$ cat config.mk
export PLATFORM = ihp-sg13g2
export DESIGN_NAME = load_store_unit
export DESIGN_NICKNAME = d
export VERILOG_FILES = /design/src/rtl/load_store_unit.sv
export SDC_FILE = /design/constraint.sdc
export NUM_CORES = 1
export LEC_CHECK = 0
export BUFFER_PORTS_ARGS = -buffer_cell sg13g2_buf_2
export CORE_MARGIN = 24
export CORE_UTILIZATION = 59
export CTS_BUF_LIST = sg13g2_buf_4 sg13g2_buf_8
export CTS_CLUSTER_SIZE = 4
export DETAILED_ROUTE_END_ITERATION = 7
export HOLD_SLACK_MARGIN = 0.02
export PLACE_DENSITY = 0.88
export REMOVE_ABC_BUFFERS = 1
export SYNTH_ARGS = -nofsm -noshare
export SYNTH_HDL_FRONTEND = slang
export SYNTH_SLANG_ARGS = --single-unit
$ cat constraint.sdc
create_clock -name clk -period 1.9 [get_ports clk]
set_clock_uncertainty 0.1 [all_clocks]
set_input_delay 0.095 -clock clk [delete_from_list [all_inputs] [get_ports clk]]
set_output_delay 0.095 -clock clk [all_outputs]
set_load 0.01 [all_outputs]
$ cat src/rtl/load_store_unit.sv
// Byte/half/word load-store unit in front of a word-addressed memory; sub-word stores use read-modify-write.
// Latency load 3, word store 2, sub-word store 4, error 1; one request in flight, Req_Ready low while busy. Optional LSU_ALIGN_CHECK_EN.
module load_store_unit #(
   parameter int DATA_WIDTH = 32,
   parameter int ADDR_WIDTH = 8
) (
   input  logic                    clk,
   input  logic                    rst_n,
   input  logic                    Req_Valid,
   output logic                    Req_Ready,
   input  logic                    Req_Write,
   input  logic [1:0]              Req_Size,
   input  logic                    Req_Unsigned,
   input  logic [ADDR_WIDTH+1:0]   Req_Addr,
   input  logic [DATA_WIDTH-1:0]   Req_Wdata,
   output logic                    Resp_Valid,
   output logic [DATA_WIDTH-1:0]   Resp_Rdata,
   output logic                    Resp_Error,
   output logic [ADDR_WIDTH-1:0]   Mem_Address,
   output logic [DATA_WIDTH-1:0]   Mem_Write_Data,
   output logic                    Mem_Write,
   output logic                    Mem_Read,
   input  logic [DATA_WIDTH-1:0]   Mem_Read_Data
);

   typedef enum logic [2:0] {
      S_IDLE,
      S_RD,
      S_CAP,
      S_WR,
      S_RESP
   } state_t;

   state_t                  state_q;
   logic                    ready_q;
   logic                    write_q;
   logic [1:0]              size_q;
   logic                    unsigned_q;
   logic [1:0]              lane_q;
   logic [15:0]             wdata_q;
   logic                    resp_vld_q;
   logic [DATA_WIDTH-1:0]   resp_rdata_q;
   logic                    resp_err_q;
   logic [ADDR_WIDTH-1:0]   mem_addr_q;
   logic [DATA_WIDTH-1:0]   mem_wdata_q;
   logic                    mem_wr_q;
   logic                    mem_rd_q;

   logic                    req_err;
   logic                    req_word;
   logic [7:0]              byte_sel;
   logic [15:0]             half_sel;
   logic [DATA_WIDTH-1:0]   load_data;
   logic [DATA_WIDTH-1:0]   merge_data;

`ifdef LSU_ALIGN_CHECK_EN
   assign req_err = (Req_Size == 2'b11)
                 || ((Req_Size == 2'b01) && Req_Addr[0])
                 || ((Req_Size == 2'b10) && (Req_Addr[1:0] != 2'b00));
`else
   // Without the check, low address bits are simply ignored by the lane logic.
   assign req_err = 1'b0;
`endif

   // Size 11 only reaches here as a word when the alignment check is disabled.
   assign req_word = Req_Size[1];

   always_comb begin
      byte_sel = Mem_Read_Data[7:0];
      case (lane_q)
         2'd1:    byte_sel = Mem_Read_Data[15:8];
         2'd2:    byte_sel = Mem_Read_Data[23:16];
         2'd3:    byte_sel = Mem_Read_Data[31:24];
         default: byte_sel = Mem_Read_Data[7:0];
      endcase
      half_sel = lane_q[1] ? Mem_Read_Data[31:16] : Mem_Read_Data[15:0];

      load_data = Mem_Read_Data;
      if (!size_q[1]) begin
         if (size_q[0]) begin
            load_data = {{(DATA_WIDTH-16){half_sel[15] & ~unsigned_q}}, half_sel};
         end else begin
            load_data = {{(DATA_WIDTH-8){byte_sel[7] & ~unsigned_q}}, byte_sel};
         end
      end

      merge_data = Mem_Read_Data;
      if (size_q[0]) begin
         if (lane_q[1]) begin
            merge_data[31:16] = wdata_q;
         end else begin
            merge_data[15:0] = wdata_q;
         end
      end else begin
         case (lane_q)
            2'd1:    merge_data[15:8]  = wdata_q[7:0];
            2'd2:    merge_data[23:16] = wdata_q[7:0];
            2'd3:    merge_data[31:24] = wdata_q[7:0];
            default: merge_data[7:0]   = wdata_q[7:0];
         endcase
      end
   end

   always_ff @(posedge clk or negedge rst_n) begin
      if (!rst_n) begin
         state_q      <= S_IDLE;
         ready_q      <= 1'b0;
         write_q      <= 1'b0;
         size_q       <= 2'b00;
         unsigned_q   <= 1'b0;
         lane_q       <= 2'b00;
         wdata_q      <= '0;
         resp_vld_q   <= 1'b0;
         resp_rdata_q <= '0;
         resp_err_q   <= 1'b0;
         mem_addr_q   <= '0;
         mem_wdata_q  <= '0;
         mem_wr_q     <= 1'b0;
         mem_rd_q     <= 1'b0;
      end else begin
         case (state_q)
            S_IDLE: begin
               if (Req_Valid && ready_q) begin
                  ready_q    <= 1'b0;
                  write_q    <= Req_Write;
                  size_q     <= Req_Size;
                  unsigned_q <= Req_Unsigned;
                  lane_q     <= Req_Addr[1:0];
                  wdata_q    <= Req_Wdata[15:0];
                  if (req_err) begin
                     resp_vld_q   <= 1'b1;
                     resp_err_q   <= 1'b1;
                     resp_rdata_q <= '0;
                     state_q      <= S_RESP;
                  end else begin
                     mem_addr_q <= Req_Addr[ADDR_WIDTH+1:2];
                     if (Req_Write && req_word) begin
                        mem_wr_q    <= 1'b1;
                        mem_wdata_q <= Req_Wdata;
                        state_q     <= S_WR;
                     end else begin
                        mem_rd_q <= 1'b1;
                        state_q  <= S_RD;
                     end
                  end
               end else begin
                  ready_q <= 1'b1;
               end
            end
            S_RD: begin
               state_q <= S_CAP;
            end
            S_CAP: begin
               mem_rd_q <= 1'b0;
               if (write_q) begin
                  mem_wr_q    <= 1'b1;
                  mem_wdata_q <= merge_data;
                  state_q     <= S_WR;
               end else begin
                  resp_vld_q   <= 1'b1;
                  resp_err_q   <= 1'b0;
                  resp_rdata_q <= load_data;
                  state_q      <= S_RESP;
               end
            end
            S_WR: begin
               mem_wr_q     <= 1'b0;
               resp_vld_q   <= 1'b1;
               resp_err_q   <= 1'b0;
               resp_rdata_q <= '0;
               state_q      <= S_RESP;
            end
            S_RESP: begin
               resp_vld_q <= 1'b0;
               ready_q    <= 1'b1;
               state_q    <= S_IDLE;
            end
            default: begin
               state_q <= S_IDLE;
            end
         endcase
      end
   end

   assign Req_Ready      = ready_q;
   assign Resp_Valid     = resp_vld_q;
   assign Resp_Rdata     = resp_rdata_q;
   assign Resp_Error     = resp_err_q;
   assign Mem_Address    = mem_addr_q;
   assign Mem_Write_Data = mem_wdata_q;
   assign Mem_Write      = mem_wr_q;
   assign Mem_Read       = mem_rd_q;

endmodule

$ cat ihp-sg13g2_excerpts/config.mk
# Some lines of ihp-sg13g2/config.mk
# A value set with ?= is a default, which the design's own settings replace.
export DONT_USE_CELLS += \
sg13g2_lgcp_1 \
sg13g2_sighold \
sg13g2_slgcp_1 \
sg13g2_dfrbp_2
export MIN_ROUTING_LAYER    ?= Metal2
export MAX_ROUTING_LAYER    ?= Metal5
$ cat ihp-sg13g2_excerpts/tech.lef
# Some lines of ihp-sg13g2/lef/sg13g2_tech.lef
LAYER Metal1
  TYPE ROUTING ;
  DIRECTION HORIZONTAL ;
  PITCH 0.42 ;
  WIDTH 0.16 ;
END Metal1
LAYER Metal2
  TYPE ROUTING ;
  DIRECTION VERTICAL ;
  PITCH 0.48 ;
  WIDTH 0.20 ;
END Metal2
LAYER Metal3
  TYPE ROUTING ;
  DIRECTION HORIZONTAL ;
  PITCH 0.42 ;
  WIDTH 0.20 ;
END Metal3
LAYER Metal4
  TYPE ROUTING ;
  DIRECTION VERTICAL ;
  PITCH 0.48 ;
  WIDTH 0.20 ;
END Metal4
LAYER Metal5
  TYPE ROUTING ;
  DIRECTION HORIZONTAL ;
  PITCH 0.42 ;
  WIDTH 0.20 ;
END Metal5
# Some lines of ihp-sg13g2/lef/sg13g2_stdcell.lef
SITE CoreSite
  CLASS CORE ;
  SIZE 0.48 BY 3.78 ;
END CoreSite
$ cat ihp-sg13g2_excerpts/setRC.tcl
# Some lines of ihp-sg13g2/setRC.tcl
# kohm/um and pF/um, for estimates until the routed wires are extracted.
set_layer_rc -layer Metal2 -resistance 2.53519E-03 -capacitance 1.69121E-04
set_layer_rc -layer Metal3 -resistance 1.54329E-03 -capacitance 1.82832E-04
set_layer_rc -layer Metal4 -resistance 6.31424E-04 -capacitance 1.66454E-04
set_layer_rc -layer Metal5 -resistance 6.84051E-04 -capacitance 8.57431E-05
set_wire_rc -signal -resistance 2.07259E-03 -capacitance 1.73072E-04
set_wire_rc -clock -resistance 2.48603E-03 -capacitance 1.44812E-04
$ cat ihp-sg13g2_excerpts/cells.lib
/* Parts of the Liberty data used for synthesis and timing (excerpt, values as in the source). It
   holds, for a selection of cell families, the type with the most instances after synthesis of the
   first run. It also covers part of the worst setup path after layout of the first run. Some of
   that path's arcs have their delay table, in full. Of an arc's conditions, only those that set its
   delay on the path are kept. Further tables are examples, with their first few index points only.
   Other cells, attributes and tables are omitted. */
/* ihp-sg13g2/lib/sg13g2_stdcell_typ_1p20V_25C.lib */
library (sg13g2_stdcell_typ_1p20V_25C) {
  delay_model : table_lookup;
  capacitive_load_unit (1,pf);
  leakage_power_unit : "1pW";
  time_unit : "1ns";
  voltage_unit : "1V";
  nom_temperature : 25;
  nom_voltage : 1.2;
  operating_conditions (sg13g2_stdcell_typ_1p20V_25C) {
    process : 1;
    temperature : 25;
    voltage : 1.2;
  }
  power_lut_template (POWER_7x7ds1) {
    variable_1 : input_transition_time;
    variable_2 : total_output_net_capacitance;
  }
  lu_table_template (TIMING_DELAY_7x7ds1) {
    variable_1 : input_net_transition;
    variable_2 : total_output_net_capacitance;
  }
  power_lut_template (passive_POWER_7x1ds1) {
    variable_1 : input_transition_time;
  }
  cell (sg13g2_a22oi_1) {
    area : 10.8486;
    pin (Y) {
      direction : "output";
      function : "!((A1*A2)+(B1*B2))";
      timing () {
        related_pin : "B1";
        timing_sense : negative_unate;
        timing_type : combinational;
        when : "(A1 * !A2)";
        cell_fall (TIMING_DELAY_7x7ds1) {
          index_1 ("0.0186, 0.0966, 0.174, 0.3294, 0.6408, 1.263, 2.5074");
          index_2 ("0.001, 0.0234, 0.039, 0.0648, 0.108, 0.18, 0.3");
          values ( \
            "0.0392895, 0.132523, 0.196442, 0.30198, 0.478713, 0.772767, 1.26256", \
            "0.0650739, 0.169775, 0.234439, 0.340291, 0.517098, 0.811561, 1.30114", \
            "0.0807496, 0.201356, 0.269038, 0.376183, 0.553323, 0.847641, 1.33809", \
            "0.101953, 0.253105, 0.329126, 0.443632, 0.624518, 0.919581, 1.40981", \
            "0.129183, 0.333669, 0.427206, 0.559187, 0.756708, 1.06264, 1.55541", \
            "0.164868, 0.452975, 0.575339, 0.742205, 0.976654, 1.3183, 1.8381", \
            "0.213162, 0.613124, 0.787726, 1.0131, 1.31454, 1.73101, 2.32556" \
          );
        }
      }
    }
    pin (A1) {
      direction : "input";
      capacitance : 0.00310361;
      rise_capacitance : 0.00308057;
      fall_capacitance : 0.00312665;
    }
    pin (A2) {
      direction : "input";
      capacitance : 0.00309569;
      rise_capacitance : 0.00314706;
      fall_capacitance : 0.00304433;
    }
    pin (B1) {
      direction : "input";
      capacitance : 0.00303787;
      rise_capacitance : 0.00317505;
      fall_capacitance : 0.0029007;
    }
    pin (B2) {
      direction : "input";
      capacitance : 0.00301539;
      rise_capacitance : 0.00307879;
      fall_capacitance : 0.002952;
    }
  }
  cell (sg13g2_buf_1) {
    area : 7.2576;
    pin (X) {
      direction : "output";
      function : "A";
      timing () {
        related_pin : "A";
        timing_sense : positive_unate;
        timing_type : combinational;
        cell_rise (TIMING_DELAY_7x7ds1) {
          index_1 ("0.0186, 0.0966, 0.174, 0.3294, 0.6408, 1.263, 2.5074");
          index_2 ("0.001, 0.0234, 0.039, 0.0648, 0.108, 0.18, 0.3");
          values ( \
            "0.0497009, 0.115315, 0.158891, 0.230819, 0.350969, 0.551218, 0.884669", \
            "0.0829743, 0.149228, 0.192875, 0.26469, 0.385024, 0.585176, 0.91895", \
            "0.103788, 0.170779, 0.214343, 0.286279, 0.406452, 0.606907, 0.940268", \
            "0.132908, 0.202704, 0.246186, 0.317797, 0.437829, 0.63809, 0.971759", \
            "0.172056, 0.249008, 0.292117, 0.363637, 0.483223, 0.683356, 1.01661", \
            "0.224761, 0.315172, 0.358203, 0.429152, 0.5489, 0.747993, 1.08054", \
            "0.295565, 0.406667, 0.45348, 0.525325, 0.64542, 0.845755, 1.1786" \
          );
        }
      }
    }
    pin (A) {
      direction : "input";
      capacitance : 0.00226339;
      rise_capacitance : 0.00229273;
      fall_capacitance : 0.00223405;
    }
  }
  cell (sg13g2_dfrbpq_1) {
    area : 48.9888;
    cell_leakage_power : 510.516;
    pin (Q) {
      direction : "output";
      function : "IQ";
    }
    pin (CLK) {
      direction : "input";
      capacitance : 0.00276968;
      rise_capacitance : 0.00296935;
      fall_capacitance : 0.00253673;
      internal_power () {
        rise_power (passive_POWER_7x1ds1) {
          index_1 ("0.0186, 0.0966, 0.174");
          values ( \
            "0.0110468, 0.0106605, 0.0106869" \
          );
        }
      }
    }
    pin (D) {
      direction : "input";
      capacitance : 0.00141962;
      rise_capacitance : 0.00140953;
      fall_capacitance : 0.00142972;
    }
    pin (RESET_B) {
      direction : "input";
      capacitance : 0.00508666;
      rise_capacitance : 0.00509659;
      fall_capacitance : 0.00507838;
    }
    ff (IQ,IQN) {
      clear : "RESET_B'";
      clocked_on : "CLK";
      next_state : "D";
    }
  }
  cell (sg13g2_nand2_1) {
    area : 7.2576;
    cell_leakage_power : 81.2456;
    pin (Y) {
      direction : "output";
      function : "!(A*B)";
    }
    pin (A) {
      direction : "input";
      capacitance : 0.00288593;
      rise_capacitance : 0.00292764;
      fall_capacitance : 0.00284422;
    }
    pin (B) {
      direction : "input";
      capacitance : 0.00297812;
      rise_capacitance : 0.00309603;
      fall_capacitance : 0.0028602;
    }
  }
  cell (sg13g2_o21ai_1) {
    area : 9.072;
    cell_leakage_power : 126.64;
    pin (Y) {
      direction : "output";
      function : "!((A1+A2)*B1)";
      timing () {
        related_pin : "A2";
        timing_sense : negative_unate;
        timing_type : combinational;
        cell_rise (TIMING_DELAY_7x7ds1) {
          index_1 ("0.0186, 0.0966, 0.174, 0.3294, 0.6408, 1.263, 2.5074");
          index_2 ("0.001, 0.0234, 0.039, 0.0648, 0.108, 0.18, 0.3");
          values ( \
            "0.0584838, 0.216364, 0.323736, 0.501108, 0.797254, 1.29094, 2.11355", \
            "0.0878974, 0.251992, 0.359716, 0.537206, 0.834034, 1.32767, 2.1505", \
            "0.108542, 0.286795, 0.394957, 0.572486, 0.869307, 1.3633, 2.186", \
            "0.138326, 0.351492, 0.466028, 0.646014, 0.942668, 1.43697, 2.25916", \
            "0.182284, 0.454787, 0.590403, 0.787454, 1.09313, 1.58775, 2.4096", \
            "0.246029, 0.602823, 0.773941, 1.01491, 1.36082, 1.8818, 2.7062", \
            "0.341258, 0.812032, 1.03885, 1.34698, 1.78162, 2.39048, 3.28783" \
          );
        }
      }
      internal_power () {
        related_pin : "B1";
        rise_power (POWER_7x7ds1) {
          index_1 ("0.0186, 0.0966");
          index_2 ("0.001, 0.0234, 0.039");
          values ( \
            "0.00172614, 0.00224959, 0.00224182", \
            "0.00156982, 0.00200902, 0.00204874" \
          );
        }
      }
    }
    pin (A1) {
      direction : "input";
      capacitance : 0.00337155;
      rise_capacitance : 0.00346418;
      fall_capacitance : 0.00327892;
    }
    pin (A2) {
      direction : "input";
      capacitance : 0.0033406;
      rise_capacitance : 0.00352754;
      fall_capacitance : 0.00315366;
    }
    pin (B1) {
      direction : "input";
      capacitance : 0.00320963;
      rise_capacitance : 0.00329962;
      fall_capacitance : 0.00311964;
    }
  }
}
* Word level (Yosys, flattened, before mapping) *
Index checks and enable logic that the tools add are counted.

word-level totals
  register bits = 102
  input port bits = 81

cells by class
  equality and inequality tests = 12
  multiplexer cells = 34
  bitwise operators = 3
  reduce and logical (&&, ||, !) cells = 15

operator list
  kind                count
  $mux 32             7
  $pmux 32 s2         2
  $mux 16             3
  $mux 8              4
  $pmux 8 s3          1
  $pmux 3 s4          1
  $ne 2x2->1 const B  5
  $mux 1              8
  $reduce_and 4->1    2
  $eq 3x2->1 const B  2
  $mux 3              2
  $pmux 1 s2          3
  $pmux 1 s3          2
  $reduce_and 2->1    3
  $reduce_bool 2->1   3
  $reduce_bool 3->1   2
  $eq 2x2->1 const B  2
  $eq 3x1->1 const B  1
  $eq 3x3->1 const B  1
  $logic_not 3->1     1
  $reduce_and 3->1    1
  $reduce_or 3->1     1
  $and 1x1->1         2
  $eq 2x1->1 const B  1
  3 further kinds     4

* Depth between registers and ports, before layout *
Gate-level depths: netlist of the first run.

  depth after elaboration = 7
  mapped depth = 8
  gate-level depth less buffers = 5

* Worst setup path after synthesis of the first run *
OpenSTA, ideal clock, no wires.

  path type = register -> register
  start = register state_q[2]
  end = register resp_rdata_q[21] (netlist: Resp_Rdata[21])
  library setup time = 118 ps
  arrival time = 914 ps
  data required time = 1682 ps
  slack = 769 ps
  cell stages (with the launch flop) = 8
  path buffers = 3
  period minus slack after synthesis = 1131 ps
  cell sequence = dfrbpq_1 > nand2b_2 > or3_1 > buf_8 > or4_1 > buf_4 > buf_4 > nand2_1

between the ends
  word-level cells in the longest chain between the ends = 3

RTL lines
  what                                                                     line  text
  start, declared                                                          34    state_t state_q;
  start signal, assigned                                                   106   state_q <= S_IDLE;
  start signal, assigned                                                   134   state_q <= S_RESP;
  start signal, assigned                                                   140   state_q <= S_WR;
  $eq 3x2->1                                                               121   case (state_q)
  $ne 2x2->1 (no source line) / $reduce_bool 2->1 (equally long branches)  --
  $reduce_and 2->1 (no source line)                                        --
  end signal, assigned                                                     162   resp_rdata_q <= load_data;
  end, declared                                                            42    logic [DATA_WIDTH-1:0] resp_rdata_q;

Parallel ways exist; a longest one is shown, timed or not.
A chain may end at the register's enable or synchronous reset.

* Worst setup path in the final report of the first run *
  start = register lane_q[1]
  end = register resp_rdata_q[6] (netlist: Resp_Rdata[6])

between the ends
  word-level cells in the longest chain between the ends = 6

RTL lines
  what                                             line  text
  start, declared                                  39    logic [1:0] lane_q;
  start signal, assigned                           128   lane_q <= Req_Addr[1:0];
  $eq 2x2->1 / $eq 2x1->1 (equally long branches)  70    case (lane_q)
  $pmux 8 s3                                       70
  $mux 32 *                                        80    if (size_q[0]) begin
  $mux 32 *                                        79    if (!size_q[1]) begin
  $mux 32 *                                        155   if (write_q) begin
  $pmux 32 s2 *                                    121

Every way passes the cells marked *; elsewhere a longest branch is shown, timed or not. The select of a mux whose other input is x is not followed.

* Cells and area after synthesis of the first run, for the excerpt's cell types *
instances and area
  cell                           count  area (um^2)
  dfrbpq_1                       101    4947.9
  o21ai_1                        75     680.4
  nand2_1                        64     464.5
  a22oi_1                        37     401.4
  buf_1                          12     87.1
  types not in the excerpt (29)  238    2928.4
  all cells                      527    9509.7

* Slew, load and delay along the final worst setup path of the first run *
With extracted wires. A load is pins plus wire; the timer also models wire resistance, so a delay can differ from the table's value at that load.

launch
  path type = register -> register
  clock arrival at the launching flip-flop = 0.3522 ns

arcs
  cell           pins      edges         input wire delay (ns)  input transition (ns)  load (pF)  arc delay (ns)
  dfrbpq_1       CLK -> Q  rise -> rise  0.0000                 0.0454                 0.0341     0.2639
  buf_1          A -> X    rise -> rise  0.0003                 0.1436                 0.0504     0.2372
  inv_4          A -> Y    rise -> fall  0.0003                 0.2100                 0.0418     0.0949
  buf_1          A -> X    fall -> fall  0.0006                 0.0724                 0.0375     0.1626
  nor3_2         A -> Y    fall -> rise  0.0007                 0.1214                 0.0335     0.2478
  a22oi_1        B1 -> Y   rise -> fall  0.0004                 0.2448                 0.0069     0.1260
  dlygate4sd3_1  A -> X    fall -> fall  0.0001                 0.0917                 0.0060     0.4166
  o21ai_1        A2 -> Y   fall -> rise  0.0001                 0.0450                 0.0080     0.1186

end of the path
  arrival time = 2.0224 ns
  data required time = 2.0062 ns
  slack = -0.0162 ns

==> flow_metrics.env, run 1 <==
export IMPL_outcome="finished with violations"
export IMPL_violations="max-fanout violations, negative setup slack"
export IMPL_worst_pin_slew_ps=424
export IMPL_crit_family="buffers and inverters"
export IMPL_fin_setup_tns_ps=-16.2
export IMPL_antenna_diode_count=0
export IMPL_hold_viol=0
export IMPL_tap_cells=0
export IMPL_cts_tree="built"
export IMPL_place_gp_congestion=0.552
export IMPL_clockBufferDepth=2
export IMPL_drt_initial_drc_count=700
export IMPL_netlist_top_cells_count="101 x dfrbpq_1, 75 x o21ai_1, 64 x nand2_1"
export IMPL_area_growth_syn_to_layout_pct=34.5
export IMPL_synth_seq_area_share_pct=52.0
export IMPL_ys_flop_type="dfrbpq_1"
export IMPL_critPathBufInv=4
export IMPL_crit_chain="buf_1 > inv_4 > buf_1 > nor3_2 > a22oi_1 > dlygate4sd3_1 > o21ai_1"
export IMPL_start_kind="flip-flop"
export IMPL_post_drt_wl_per_cell_um=37.2
export IMPL_cp_end_kind="flip-flop"
export IMPL_drv_slew=0
export IMPL_row_count=32
export IMPL_antenna_left=0
export IMPL_yosys_top_cells_area="dfrbpq_1 52%, mux2_1 10%, o21ai_1 7.2%"
export IMPL_arrival_ps=2020
export IMPL_setup_violations=1
export IMPL_cp_required_ps=2010
export IMPL_drc_errors=0
export IMPL_grt_remaining_overflow=0
export IMPL_drive_above_1_share_pct=23.3
export IMPL_clkSlewWorstSetupHoldPaths_ps=50
export IMPL_die_w_um=175
export IMPL_p_total_mw=9.78
export IMPL_grt_max_degree=17
export IMPL_synth_seq_cells=101
export IMPL_vias=5901
export IMPL_post_route_worst_setup_slack_ps=-16.2
export IMPL_start_util_pct=62.1
export IMPL_rsz0062_at_grt="yes"
export IMPL_pin_count=158
export IMPL_relSlewSlack_pct=83.1
export IMPL_routed_via_density=7.16
export IMPL_regToRegSetupSlack_ps=-20
export IMPL_grt_total_usage_pct=12.6
export IMPL_place_inst=707
export IMPL_die_area_um2=30600
export IMPL_post_synth_top_count_cell="dfrbpq_1"
export IMPL_nNetsFinal=896
export IMPL_holdWs_ps=189
export IMPL_n_fill_cell=473
export IMPL_multi_input_comb_area_um2=3820
export IMPL_drt_pass1_iter_count=5
export IMPL_synthesis_area_um2=9510
export IMPL_crit_slowest_cell="dlygate4sd3_1"
export IMPL_core_um2=15300
export IMPL_grt_first_pass_wirelength_mm=43.2
export IMPL_max_freq_mhz=522
export IMPL_regArea_um2=4950
export IMPL_drv_fanout=1
export IMPL_dp_slack_ps=366
export IMPL_slowest_delay_ps=420
export IMPL_routed_wl_mm=30.6
export IMPL_first_global_vias=5519
export IMPL_hpwl_mm=19.4
export IMPL_maxCapViolations=0
export IMPL_antenna_found_initial=0
export IMPL_crit_fanout=8
export IMPL_netlist_instances=527
export IMPL_synth_cell_types=34
export IMPL_port_buffers=156
export IMPL_worstSkewPairLatency_ps=350
export IMPL_htreeDepth=4
export IMPL_yosys_area_top_type="dfrbpq_1"
export IMPL_path_common_cell="buf_1"
export IMPL_path_class="flip-flop to flip-flop"
export IMPL_root_buffer="buf_4"
export IMPL_vdd_ir_drop_max_v=0.0124
export IMPL_syn_area_per_cell_um2=18.0
export IMPL_synth_warnings=1
export IMPL_synth_top_area_share_pct=52.0
export IMPL_fin_crit_ps=1920
export IMPL_cts_sinks=101
export IMPL_dieHeight_um=175
export IMPL_pwr_density_cell_nw_per_um2=765
export IMPL_finalCritPeriodShare_pct=101
export IMPL_hold_class="flip-flop to flip-flop"
export IMPL_numCtsBuffers=17
export IMPL_instances_no_fill=824
export IMPL_p_leak_nw=289
layout by cell type (no fill, tap or decap), drive strengths merged:
cell type | netlist | layout
buf | 46 | 244
dfrbpq | 101 | 101
dlygate4sd3 | 0 | 88
o21ai | 75 | 75
nand2 | 65 | 65
mux2 | 54 | 54
inv | 31 | 42
a22oi | 37 | 37
a21oi | 29 | 29
nand2b | 28 | 28
a221oi | 25 | 25
a21o | 10 | 10
nor2 | 8 | 8
or2 | 4 | 4
nor3 | 4 | 4
and2 | 2 | 2
nor2b | 2 | 2
nor4 | 1 | 1
or3 | 1 | 1
or4 | 1 | 1
nand3 | 1 | 1
nand4 | 1 | 1
tielo | 1 | 1
final timing paths:
path	from	to	depth (start not counted)
setup reg to reg	lane_q[1]	Resp_Rdata[6]	7
setup / recovery	lane_q[1]	Resp_Rdata[6]	7
max in group asynchronous	rst_n	wdata_q[1]	5
min in group asynchronous	rst_n	Resp_Rdata[22]	3
hold reg to reg	Mem_Write_Data[27]	Mem_Write_Data[27]	2
hold / removal	Mem_Write_Data[27]	Mem_Write_Data[27]	2
power breakdown:
| part | internal, mW | total, mW | switching (mW) |
|---|---|---|---|
| Combinational | 1.68 | 3.86 | 2.18 |
| Clock | 0.655 | 1.25 | 0.592 |
| Sequential | 4.21 | 4.67 | 0.456 |
| Total | 6.55 | 9.78 | 3.23 |
stage by stage:
step	util [%]	cell area [um2]
final	83.4	12800
after global routing	83.4	12800
after CTS	83.3	12800
after detailed placement	71.0	10900
after global placement	71.0	10900
after floorplan	-	8940
cells by family after synthesis:
logic type	share of synthesized area, %
buffers and inverters	7.86
other	0.0763
AND/OR/NAND/NOR	10.4
AO/OA/AOI/OAI	19.3
multiplexers	10.3
flip-flops	52.0
what timing repair did:
action                                  in CTS  in global routing
endpoints found under the hold margin      101                  0
hold buffers                                88                  0
endpoints found under the setup margin       0                  6
resized for setup                            0                  3
setup buffers                                0                  1
flip-flops by register name, summed over array words and instances (netlist names):
name            flops
Req_Ready           1
lane_q              2
wdata_q            16
size_q              2
state_q             3
write_q             1
Mem_Write_Data     32
unsigned_q          1
Resp_Valid          1
Mem_Write           1
Resp_Rdata         32
Mem_Read            1
Mem_Address         8
worst reg2reg max path: stages (launching register included):
cell	delay, ps
dfrbpq_1	260
buf_1	240
inv_4	100
buf_1	160
nor3_2	250
a22oi_1	130
dlygate4sd3_1	420
o21ai_1	120
routing by layer:
metal | GRT usage [%] | up-vias | wire length (um)
Metal5 | 0 | - | 68
Metal3 | 17.5 | 578 | 12000
Metal4 | 1.66 | 25 | 4090
Metal2 | 33.0 | 2762 | 14500
Metal1 | - | 2536 | -
final cells by class:
| class | count | area share (%) |
|---|---|---|
| Sequential cell | 101 | 38.7 |
| Multi-Input combinational cell | 348 | 29.9 |
| Timing Repair Buffer | 315 | 26.5 |
| Clock buffer | 17 | 3.06 |
| Inverter | 31 | 1.38 |
| Clock inverter | 11 | 0.468 |
| Tie cell | 1 | 0.0568 |
Note: power is estimated with default switching activity, not from simulation.
==> run 2, diff against run 1 <==
--- a/config.mk
+++ b/config.mk
@@ -7,12 +7,12 @@
 export LEC_CHECK = 0
 export BUFFER_PORTS_ARGS = -buffer_cell sg13g2_buf_2
 export CORE_MARGIN = 24
-export CORE_UTILIZATION = 59
-export CTS_BUF_LIST = sg13g2_buf_4 sg13g2_buf_8
+export CORE_UTILIZATION = 58
+export CTS_BUF_LIST = sg13g2_buf_16
 export CTS_CLUSTER_SIZE = 4
 export DETAILED_ROUTE_END_ITERATION = 7
 export HOLD_SLACK_MARGIN = 0.02
-export PLACE_DENSITY = 0.88
+export PLACE_DENSITY = 0.86
 export REMOVE_ABC_BUFFERS = 1
 export SYNTH_ARGS = -nofsm -noshare
 export SYNTH_HDL_FRONTEND = slang
==> run 2 against run 1 <==
The run ends with max-fanout violations unresolved. Cell count down 4.4%. Largest cell class unchanged. Flip-flop and latch count stayed put. Global-route usage shrank 0.77 points. Maximum frequency grew 15%. Via count down 9.3%.
==> flow_metrics.env, run 2 (same netlist as run 1, synthesis figures left out) <==
export IMPL_outcome="finished with violations"
export IMPL_violations="max-fanout violations"
export IMPL_seq_power_share_pct=45.7
export IMPL_clkSlewWorstSetupHoldPaths_ps=30
export IMPL_setup_violations=0
export IMPL_core_um2=15900
export IMPL_fin_setup_tns_ps=0
export IMPL_grt_remaining_overflow=0
export IMPL_cp_required_ps=1860
export IMPL_p_leak_nw=331
export IMPL_fin_crit_ps=1660
export IMPL_worst_pin_slew_ps=481
export IMPL_antenna_found_initial=0
export IMPL_htreeDepth=4
export IMPL_max_freq_mhz=601
export IMPL_worstSkewPairLatency_ps=220
export IMPL_regArea_um2=4950
export IMPL_place_area_um2=10900
export IMPL_routed_via_density=6.79
export IMPL_p_total_mw=10.2
export IMPL_pwr_density_cell_nw_per_um2=810
export IMPL_hold_path_depth=4
export IMPL_row_count=33
export IMPL_die_area_um2=31000
export IMPL_cts_setup_buffers=0
export IMPL_arrival_ps=1630
export IMPL_die_w_um=176
export IMPL_holdWs_ps=41.0
export IMPL_place_gp_congestion=0.554
export IMPL_antenna_left=0
export IMPL_area_growth_syn_to_layout_pct=32.3
export IMPL_maxCapViolations=0
export IMPL_rsz0062_at_grt="no"
export IMPL_final_common_cell="buf_2"
export IMPL_mostFrequentLayoutCells="162 x buf_2, 101 x dfrbpq_1, 75 x o21ai_1"
export IMPL_n_fill_cell=578
export IMPL_drv_slew=0
export IMPL_dp_slack_ps=371
export IMPL_post_drt_wl_per_cell_um=34.3
export IMPL_first_global_vias=5347
export IMPL_hold_viol=0
export IMPL_vias=5354
export IMPL_clockBufferDepth=2
export IMPL_drive_above_1_share_pct=24.4
export IMPL_finalCritPeriodShare_pct=87.6
export IMPL_drc_errors=0
export IMPL_drv_fanout=1
export IMPL_grt_total_usage_pct=11.8
export IMPL_path_class="flip-flop to flip-flop"
export IMPL_r2r_cells=6
export IMPL_relSlewSlack_pct=80.8
export IMPL_dieHeight_um=176
export IMPL_cts_sinks=101
export IMPL_nNetsFinal=860
export IMPL_tap_cells=0
export IMPL_pwr_share_clk_pct=19.3
export IMPL_hold_class="input pin to flip-flop"
export IMPL_combPwrFrac_pct=34.9
export IMPL_cp_end_kind="flip-flop"
export IMPL_post_route_worst_setup_slack_ps=236
export IMPL_crit_fanout=8
export IMPL_swShare_pct=30.4
export IMPL_routed_wl_mm=27.0
export IMPL_cts_tree="built"
export IMPL_drt_initial_drc_count=527
export IMPL_start_util_pct=59.7
export IMPL_fin_area_um2=12600
export IMPL_root_buffer="buf_16"
export IMPL_pin_count=158
export IMPL_drt_pass1_iter_count=4
export IMPL_grt_first_pass_wirelength_mm=40.5
export IMPL_hpwl_mm=19.3
export IMPL_port_buffers=156
export IMPL_multi_input_comb_area_um2=3810
export IMPL_internal_power_mw=7.09
export IMPL_numCtsBuffers=17
export IMPL_antenna_diode_count=0
export IMPL_switchingPower_mw=3.10
export IMPL_grt_max_degree=17
export IMPL_start_kind="flip-flop"
export IMPL_vdd_ir_drop_max_v=0.0218
run 2: cell types whose count changed in the layout (fill, tap and decap cells not counted), moves of 3 or more:
cell           before  now
dlygate4sd3_1      88   53
buf_16              0   17
buf_8              16    0
buf_1              65   62
run 2: per-stage QoR:
step / util, % / cells
global placement: 68.4 / 707
detailed placement: 68.4 / 707
finish: 79.0 / 788
global route: 79.0 / 788
floorplan: - / 481
CTS: 78.7 / 785
run 2: metal layers:
layer / vias to the layer above / wire length, um / global-route usage [%] / part of all wire, %
Metal1: 2465 / - / - / -
Metal2: 2491 / 13500 / 31.1 / 50
Metal3: 394 / 10700 / 16.2 / 39
Metal4: 4 / 2810 / 1.76 / 10
Metal5: - / 15 / 0 / 0.055
run 2: layout make-up:
| type | count | share of cell area, % |
|---|---|---|
| clock inverter | 11 | 0.476 |
| sequential | 101 | 39.3 |
| timing repair buffer | 279 | 22.4 |
| clock buffer | 17 | 6.13 |
| multi-input combinational | 348 | 30.3 |
| inverter | 31 | 1.40 |
| tie | 1 | 0.0577 |
run 2: worst paths after layout:
check	end	start	slack (ps)
max	Resp_Rdata[4]	size_q[0]	240
min	Mem_Write_Data[18]	Req_Wdata[18]	40
max reg2reg	Resp_Rdata[4]	size_q[0]	240
min reg2reg	Mem_Write_Data[0]	Mem_Write_Data[0]	180
max in group asynchronous	Mem_Write_Data[4]	rst_n	1050
min in group asynchronous	Mem_Write_Data[29]	rst_n	160
run 2: what timing repair did:
action                                  in CTS  in global routing
resized for setup                            0                  0
hold buffers                                50                  3
endpoints found under the hold margin       58                  3
endpoints found under the setup margin       0                  0
run 2: power by group through the flow:
stage	clock [mW]	sequential, mW	combinational [mW]
global route	2.07	4.73	3.86
floorplan	0	4.73	1.83
finish	1.97	4.66	3.56
detailed placement	0	4.64	3.32
CTS	1.97	4.63	3.40
global placement	0	4.61	3.19
run 2: worst max-delay path, cell delays in order (launching register included):
cell and delay (ps):
dfrbpq_1 250, nand2b_1 230, and2_1 200, buf_1 230, or2_1 210, a22oi_1 130
o21ai_1 160
==> run 3, diff against run 2 <==
--- a/config.mk
+++ b/config.mk
@@ -6,6 +6,7 @@
 export NUM_CORES = 1
 export LEC_CHECK = 0
 export BUFFER_PORTS_ARGS = -buffer_cell sg13g2_buf_2
+export CORE_ASPECT_RATIO = 1.25
 export CORE_MARGIN = 24
 export CORE_UTILIZATION = 58
 export CTS_BUF_LIST = sg13g2_buf_16
==> run 3 against run 2 <==
The run still ends with max-fanout violations unresolved. Maximum frequency shrank 5.3%. Non-clock buffer count grew 2. Final area is essentially flat. Routed wire length grew 0.64%. Register-to-register slack lost 90 ps. Worst setup slack lost 93 ps. Clock power is essentially flat. Global-route usage shrank 0.080 points. Combinational power is essentially flat. Largest cell class unchanged. Largest power group unchanged.
==> flow_metrics.env, run 3 (same netlist as run 1, synthesis figures left out) <==
export IMPL_maxCapViolations=0
export IMPL_max_freq_mhz=569
export IMPL_post_cts_resized=0
export IMPL_routed_wl_mm=27.2
export IMPL_vias=5399
export IMPL_p_leak_nw=339
export IMPL_start_kind="flip-flop"
export IMPL_pwr_density_cell_nw_per_um2=810
export IMPL_antenna_diode_count=0
export IMPL_clockBufferDepth=2
export IMPL_cp_required_ps=1880
export IMPL_holdWs_ps=38.6
export IMPL_r2r_cells=6
export IMPL_cp_end_kind="flip-flop"
export IMPL_rr_endpoint="Resp_Rdata[3]"
export IMPL_die_area_um2=31100
export IMPL_dieHeight_um=191
export IMPL_htreeDepth=4
export IMPL_hold_path_depth=3
export IMPL_wl_metal2_mm=13.9
export IMPL_wl_metal3_mm=10.8
export IMPL_crit_chain="inv_1 > buf_1 > nor3_1 > a22oi_1 > dlygate4sd3_1 > o21ai_1"
export IMPL_drt_initial_drc_count=585
export IMPL_cts_sinks=101
export IMPL_crit_fanout=7
export IMPL_pin_count=158
export IMPL_place_gp_congestion=0.548
export IMPL_grt_remaining_overflow=0
export IMPL_cts_setup_buffers=0
export IMPL_path_class="flip-flop to flip-flop"
export IMPL_drt_pass1_iter_count=4
export IMPL_vdd_ir_drop_max_v=0.00924
export IMPL_crit_slowest_cell="dlygate4sd3_1"
export IMPL_rr_startpoint="size_q[0]"
export IMPL_grt_first_pass_wirelength_mm=39.8
export IMPL_grt_max_degree=17
export IMPL_post_route_worst_setup_slack_ps=143
export IMPL_fin_area_um2=12600
export IMPL_die_w_um=163
export IMPL_start_util_pct=59.5
export IMPL_post_drt_wl_per_cell_um=34.4
export IMPL_area_growth_syn_to_layout_pct=32.3
export IMPL_worst_pin_slew_ps=479
export IMPL_slowest_delay_ps=410
export IMPL_relSlewSlack_pct=80.9
export IMPL_grt_total_usage_pct=11.7
export IMPL_mostFrequentLayoutCells="158 x buf_2, 101 x dfrbpq_1, 75 x o21ai_1"
export IMPL_clkSlewWorstSetupHoldPaths_ps=30
export IMPL_dp_slack_ps=421
export IMPL_wl_metal4_mm=2.54
export IMPL_root_buffer="buf_16"
export IMPL_utilization_pct=78.8
export IMPL_nNetsFinal=862
export IMPL_cts_hold_buf=52
export IMPL_rsz0062_at_grt="no"
export IMPL_whs_endpoint="Resp_Rdata[2]"
export IMPL_setup_violations=0
export IMPL_core_um2=16000
export IMPL_drc_errors=0
export IMPL_hold_class="input pin to flip-flop"
export IMPL_place_area_um2=10900
export IMPL_row_count=37
export IMPL_antenna_left=0
export IMPL_p_total_mw=10.2
export IMPL_port_buffers=156
export IMPL_hpwl_mm=19.6
export IMPL_cts_tree="built"
export IMPL_antenna_found_initial=0
export IMPL_drv_slew=0
export IMPL_arrival_ps=1740
export IMPL_hp_start="Mem_Read_Data[2]"
export IMPL_regToRegSetupSlack_ps=140
export IMPL_fin_crit_ps=1760
export IMPL_violations="max-fanout violations"
export IMPL_outcome="finished with violations"
export IMPL_final_common_cell="buf_2"
export IMPL_finalCritPeriodShare_pct=92.5
export IMPL_drive_above_1_share_pct=23.5
export IMPL_first_global_vias=5293
export IMPL_routed_via_density=6.83
export IMPL_worstSkewPairLatency_ps=220
export IMPL_numCtsBuffers=17
export IMPL_drv_fanout=1
export IMPL_tap_cells=0
export IMPL_hold_viol=0
run 3: changes by cell type in the layout (fill, tap and decap cells not counted), sizes merged:
cell,change
buf,+1
dlygate4sd3,+1
run 3: final cells by class:
cell class	count	area, um2
clock buffer	17	771
clock inverter	11	59.9
fill	567	3390
inverter	31	176
multi-input combinational	348	3810
sequential	101	4950
tie	1	7.26
timing repair buffer	281	2820
run 3: power by group:
group,switching (mW),internal [mW]
clock network,0.646,1.31
registers,0.427,4.22
logic,2.03,1.56
total,3.11,7.09
run 3: critical path, delay by kind of cell (launching register included):
kind	cells	cell delay, ps
DFF	1	240
and+or+nand+nor	1	390
buffers and inverters	3	670
AOI/OAI and AO/OA	2	200
run 3: per-stage QoR:
stage	setup TNS (ps)	cells
after floorplan	-51170	481
after global placement	0	708
after detailed placement	0	708
after CTS	0	788
after global routing	0	790
final	0	790
run 3: worst max-delay path by stage:
stage                                     to  startpoint  cells after the start  slack (ps)
after global placement    Mem_Write_Data[22]   size_q[0]                      5         490
final                          Resp_Rdata[3]   size_q[0]                      6         140
after CTS                      Resp_Rdata[3]   size_q[0]                      6         200
after global routing           Resp_Rdata[3]   size_q[0]                      6          20
after detailed placement  Mem_Write_Data[18]   size_q[0]                      5         420
after floorplan                    Mem_Write   Req_Ready                      4       -1530
run 3: per-layer routing:
metal | share of wire (%) | track usage [%] | up-vias
Metal3 | 40 | 16.1 | 353
Metal1 | - | - | 2476
Metal5 | 0.048 | 0 | -
Metal2 | 51 | 31.1 | 2568
Metal4 | 9.3 | 1.47 | 2
